$ cat config.mk
export PLATFORM = asap7
export DESIGN_NAME = dcsformer_host
export DESIGN_NICKNAME = d
export VERILOG_FILES = /design/src/rtl/dcsformer_host.sv
export SDC_FILE = /design/constraint.sdc
export NUM_CORES = 2
export LEC_CHECK = 0
export BUFFER_PORTS_ARGS = -buffer_cell BUFx2_ASAP7_75t_R
export CAP_MARGIN = 20
export CORE_MARGIN = 1.5
export CORE_UTILIZATION = 40
export CORNER = WC
export CTS_CLUSTER_DIAMETER = 20
export CTS_CLUSTER_SIZE = 30
export DETAILED_ROUTE_END_ITERATION = 12
export GPL_ROUTABILITY_DRIVEN = 0
export SYNTH_ARGS = -nofsm -noshare
export SYNTH_HDL_FRONTEND = slang
export SYNTH_SLANG_ARGS = --single-unit
$ cat constraint.sdc
# times in ps, capacitances in fF
create_clock -name clk -period 11450 [get_ports clk]
set_input_delay 1717.5 -clock clk [delete_from_list [all_inputs] [get_ports clk]]
set_output_delay 1717.5 -clock clk [all_outputs]
set_load 2 [all_outputs]
$ cat src/rtl/dcsformer_host.sv
// rtl/dcsformer_host.sv - host-side load/stream/collect driver for the DCSformer accelerator port
module dcsformer_host #(
  parameter int N_I     = 128,
  parameter int N_W     = 8,
  parameter int N_O     = 8,
  parameter int TIMEOUT = 1024
) (
  input  logic        clk,
  input  logic        rst,
  input  logic        ld_valid,
  input  logic [7:0]  ld_addr,
  input  logic [7:0]  ld_data,
  output logic        ld_ready,
  input  logic        start,
  output logic        busy,
  output logic        done,
  output logic        timeout_err,
  output logic        protocol_err,
  input  logic [2:0]  rd_addr,
  output logic [31:0] rd_data,
  output logic        i_valid,
  output logic [7:0]  i_data,
  output logic        w_valid,
  output logic [7:0]  w_data,
  input  logic        w_ready,
  input  logic        o_valid,
  input  logic [31:0] o_data
);
  localparam int TW = $clog2(TIMEOUT) + 1;
  localparam int NB = N_I + N_W;

  typedef enum logic [2:0] {IDLE, SEND_I, WAIT_W, SEND_W, RECV, FIN} state_t;

  state_t        state;
  logic [7:0]    ld_buf [NB];
  logic [31:0]   res    [N_O];
  logic [6:0]    beat_cnt;
  logic [2:0]    rx_cnt;
  logic [TW-1:0] tmo_cnt;

  logic       ld_acc;
  logic       beat_acc;
  logic       prot_hit;
  logic       tmo_hit;
  logic [7:0] i_idx;
  logic [7:0] w_idx;

  // A beat coinciding with w_ready is a protocol violation and is dropped.
  always_comb begin
    ld_acc   = ld_valid && ld_ready && (ld_addr < 8'(NB));
    beat_acc = (state == RECV) && o_valid && !w_ready;
    prot_hit = (w_ready && (state != WAIT_W)) ||
               (o_valid && (state != RECV)) ||
               (o_valid && w_ready);
    tmo_hit  = (tmo_cnt + TW'(1)) == TW'(TIMEOUT);
    i_idx    = 8'(beat_cnt);
    w_idx    = 8'(N_I) + 8'(beat_cnt);
  end

  // Outputs are registered decodes of the current state, so they trail it by one cycle.
  always_ff @(posedge clk or posedge rst) begin
    if (rst) begin
      state        <= IDLE;
      beat_cnt     <= '0;
      rx_cnt       <= '0;
      tmo_cnt      <= '0;
      ld_ready     <= 1'b1;
      busy         <= 1'b0;
      done         <= 1'b0;
      timeout_err  <= 1'b0;
      protocol_err <= 1'b0;
      rd_data      <= '0;
      i_valid      <= 1'b0;
      i_data       <= '0;
      w_valid      <= 1'b0;
      w_data       <= '0;
      for (int i = 0; i < NB; i++) ld_buf[i] <= '0;
      for (int i = 0; i < N_O; i++) res[i] <= '0;
    end else begin
      ld_ready <= (state == IDLE);
      busy     <= (state != IDLE);
      done     <= (state == FIN);
      i_valid  <= (state == SEND_I);
      i_data   <= (state == SEND_I) ? ld_buf[i_idx] : '0;
      w_valid  <= (state == SEND_W);
      w_data   <= (state == SEND_W) ? ld_buf[w_idx] : '0;
      rd_data  <= res[rd_addr];

      if (ld_acc) ld_buf[ld_addr] <= ld_data;

      case (state)
        IDLE: begin
          if (start) begin
            state        <= SEND_I;
            beat_cnt     <= '0;
            rx_cnt       <= '0;
            timeout_err  <= 1'b0;
            protocol_err <= 1'b0;
          end
        end
        SEND_I: begin
          beat_cnt <= beat_cnt + 7'd1;
          if (beat_cnt == 7'(N_I - 1)) begin
            state    <= WAIT_W;
            beat_cnt <= '0;
            tmo_cnt  <= '0;
          end
        end
        WAIT_W: begin
          if (w_ready) begin
            state    <= SEND_W;
            beat_cnt <= '0;
            tmo_cnt  <= '0;
          end else if (tmo_hit) begin
            timeout_err <= 1'b1;
            state       <= FIN;
          end else begin
            tmo_cnt <= tmo_cnt + TW'(1);
          end
        end
        SEND_W: begin
          beat_cnt <= beat_cnt + 7'd1;
          if (beat_cnt == 7'(N_W - 1)) begin
            state   <= RECV;
            tmo_cnt <= '0;
          end
        end
        RECV: begin
          if (beat_acc) begin
            res[rx_cnt] <= o_data;
            rx_cnt      <= rx_cnt + 3'd1;
            tmo_cnt     <= '0;
            if (rx_cnt == 3'(N_O - 1)) state <= FIN;
          end else if (tmo_hit) begin
            timeout_err <= 1'b1;
            state       <= FIN;
          end else begin
            tmo_cnt <= tmo_cnt + TW'(1);
          end
        end
        FIN:     state <= IDLE;
        default: state <= IDLE;
      endcase

      if (prot_hit) protocol_err <= 1'b1;
    end
  end
endmodule

# After elaboration in Yosys (flattened, before gate mapping)
# Cells that the tools add are included.
# totals
elab_cells	266
ff_bits	1423
output_inout_bits	55
in_bits	57
# op_classes
n_mux	45
n_lt_le_gt_ge	8
eq_ne	19
addsub	4
n_reduce_logical	27
bitwise_logic	5
# op_table
op	n
$bwmux W1088	1
$bwmux W256	1
$bmux W8 S8	2
$bmux W32 S3	1
$demux W32 S3	1
$mux W32	3
$demux W8 S8	1
$mux W8	7
$mux W11	5
$pmux W11 S4	1
$pmux W7 S4	1
$ge A9 B9 Y1 const B	3
$mux W3	9
$mux W7	3
$not A8 Y9	2
$pmux W3 S5	1
$add A11 B1 Y11 const B	1
$eq A11 B11 Y1 const B	1
$ne A2 B2 Y1 const B	5
$eq A3 B3 Y1 const B	3
$logic_and A1 B1 Y1	9
$lt A9 B1 Y1 const B	1
$not A7 Y9	1
$reduce_and A3 Y1	3
25 further kinds	42

# Logic depth before layout (Yosys ltp)
# logic_depth
word_depth	6
depth_mapped	11
depth_no_buf	7

# Worst setup path after synthesis
# OpenSTA, ideal clock, no wires.
# synth_timing
path_type	input -> register
from	in ld_valid
to	reg ld_buf[456] (netlist bit)
path_buffers	3
setup_ps	34.2
arrival_ps	2120.8
cell_stages	10
t_required_ps	11415.8
setup_slack_ps	9295.0
path_cell_list	INVx1 -> OR3x1 -> NOR2x1 -> AND3x1 -> BUFx3 -> BUFx2 -> NAND2x1 -> BUFx2 -> NAND2x1 -> OA21x2
# synth_between
elab_chain_cells	2
# synth_rtl
item	line_no	rtl
start, declared	10	input logic ld_valid,
$logic_and A1 B1 Y1 (2 in series)	50	ld_acc = ld_valid && ld_ready && (ld_addr < 8'(NB));
end signal, assigned by index	89	if (ld_acc) ld_buf[ld_addr] <= ld_data;
end, declared	35	logic [7:0] ld_buf [NB];
# No other way between the ends.
# A chain may end at the register's enable or synchronous reset.

==> reports/qor.txt <==
Status: finished, final reports clean
Layout cell share with drive strength beyond 1: 0.294
Pwr Density: 264 nW/um2
Maximum fanout along the worst path: 75
Crit-path slowest cell: BUFx3
Setup crit end kind: async pin
Clock power share: 0.240
Total grt overflow: 0
Post-route ant nets: 0
Gr usage total: 0.104
Setup Skew: 17.7 ps
Max-cap violation count: 0
FP Rows: 192
Fin crit share: 0.202
Combinational family with the most area after synthesis: compound AO/OA/AOI/OAI gates
Worst Path Arrival: 2470 ps
Antenna diodes: 0
Synth top area share: 0.497
Post-layout util: 0.430
Area grow syn2layout: 6.96%
First-pass DRT Iterations: 4
Via count: 75100
Sequential element share of the synthesized area: 0.497
Detailed Route Iter0 Violations: 1792
Die Width: 55.1 um
Cell Area, Placed: 1140 um2
# resized after CTS: 0
Core ar.: 2700 um2
Port bufs: 111
Worst path max stage delay: 149 ps
Skew-Pair Late Insertion Delay: 138 ps
Max VDD drop: 0.182 mV
Maximum number of pins on one net before global-route repair: 86
Switching Share: 0.346
Hold Vio Cnt, Final: 0
Die H: 55.1 um
# IOs: 112
Psw: 106 uW
Synth Cell Area: 1090 um2
Avg Cell Area, Syn: 0.145 um2
Ys Warns: 1
Final instance area: 1160 um2
Relative slew slack: 0.116
Post-synthesis xor/xnor area fraction: 0.000295
Startpoint Class: input pin
Drt wl/cell: 2.98 um
Simple-gate area share of the yosys netlist: 0.179
Post-CTS setup repair buffer count: 0
H-Tree Level Count: 2
Worst hold margin: 88.4 ps
Worst min path class: reg -> reg
Most common cell after layout, fill and taps aside: NAND2x1
TritonCTS Buffers: 53
Netlist cell types: 34
Slew Limit Fails: 0
Post-Synthesis Cells: 7489
Yosys top cell by area: DFFASRHQNx1
Register share of total power: 0.373
Max Root-Sink Buffers: 3
Highest clock rate: 0.432 GHz
Setup TNS: 0 ps
Synth top area cells: DFFASRHQNx1 50%, NAND2x1 13%, OA21x2 13%
CP cell instances: BUFx2 -> INVx4 -> BUFx3 -> BUFx3 -> BUFx3 -> BUFx5
Commonest non-fill, non-tap cells in the layout: 1668 x NAND2x1, 1428 x OA21x2, 1423 x DFFASRHQNx1, 1423 x TIEHIx1, 537 x AO21x1
Sink Count: 1423
WP data required: 11606 ps
Final min period: 2315 ps
Number of vias per cell: 8.23
DR DRC count: 0
HPWL Detailed: 16400 um
Comb pwr share: 0.386
CTS clk-pin slew, worst paths: 28 ps
Effective utilization at floorplan: 0.402
Worst-margin pin slew: 283 ps
Vias in the first global route: 64200
Static leakage: 12.4 uW
First-pass GRT wire length: 39800 um
RSZ-0062 raised after global routing: false
CTS tree: built
Crit path max-delay family: buffers and inverters
Compound-Gate Fraction of Synth Area: 0.257
Post-Route WL: 27200 um
Crit path top cell by count: BUFx3
Nets: 8601
Die Area: 3040 um2
WS Path Type: in -> async
Adder-Cell Fraction of Synth Area: 0
Int Pwr: 188 uW
Hold buffer count at cts: 0
Synthesis-stage register bit count: 1423
CTS Root Cell: BUFx16f
Final setup fails: 0
WP buf/inv: 6
-- metal layers --
metal / vias up / GRT usage / wire [um]
M7: - / 0 / 0
M6: 0 / 0 / 0
M5: 2 / 0.0108 / 390
M4: 193 / 0.0217 / 2960
M3: 4733 / 0.212 / 13300
M2: 44400 / 0.261 / 10500
M1: 25700 / - / -
-- state kept, by name, indices dropped and copies added, names as in the netlist, 7 cells and up --
register  flops
ld_buf     1088
res         256
rd_data      32
tmo_cnt      11
i_data        8
w_data        8
beat_cnt      7
-- synth_stat cells (all sizes together) --
master	instances
AND2	140
AND3	37
AND4	33
AND5	1
AO21	537
AO22	7
AO221	9
AO222	2
AO32	11
AO33	11
AOI21	36
AOI211	56
AOI22	2
BUF	661
DFFASRHQN	1423
INV	535
NAND2	1668
NOR2	16
OA21	1428
OA211	514
OA33	10
OAI21	38
OAI22	3
OR2	99
OR3	108
OR4	95
OR5	6
TIEHI	1
XNOR2	1
XOR2	1
-- kinds of logic (layout without fill, tap and decap cells) --
logic type,count (synthesis),count (layout)
and+or+nand+nor,2203,2203
DFF,1423,1423
AOI/OAI and AO/OA,2664,2664
xor gates and xnor gates,2,2
buffers and inverters,1196,830
other,1,1423
-- through the flow --
step / instances / setup WS, ps / power, uW
2_1_floorplan: 8911 / 1135 / 228
3_3_place_gp: 9067 / 9012 / 234
3_5_place_dp: 9067 / 9009 / 234
4_1_cts: 9123 / 9160 / 307
5_1_grt: 9123 / 9097 / 315
6_report: 9123 / 9135 / 307
-- final cells by class --
type                       instances  area (um2)
multi-input combinational       4869         474
clock inverter                     2       0.787
sequential                      1423         539
inverter                         535        23.7
timing repair buffer             239        21.3
tie                             1423        62.2
tap                              578        16.9
fill                           13200        1540
clock buffer                      54        23.0
-- final timing paths --
check | startpoint | to | slack (ps) | cells after the start
worst max-delay path | rst | ld_buf[684]$_DFFE_PP0P_ | 9135 | 6
worst min-delay path | tmo_cnt[1]$_DFFE_PP0P_ | tmo_cnt[1]$_DFFE_PP0P_ | 88 | 1
worst max register to register | beat_cnt[1]$_DFFE_PP0P_ | i_data[3]$_DFF_PP0_ | 10291 | 10
worst min register to register | tmo_cnt[1]$_DFFE_PP0P_ | tmo_cnt[1]$_DFFE_PP0P_ | 88 | 1
max in group clk | ld_valid | ld_buf[892]$_DFFE_PP0P_ | 9195 | 9
min in group asynchronous | rst | ld_buf[749]$_DFFE_PP0P_ | 1611 | 2
-- power groups by stage --
stage               sequential [uW]  combinational [uW]  clock (uW)
floorplan                       128                 100           0
global placement                117                 117           0
detailed placement              117                 117           0
CTS                             115                 118        74.5
global route                    115                 123        77.5
finish                          114                 118        73.7
Note: power is estimated with default switching activity, not from simulation.
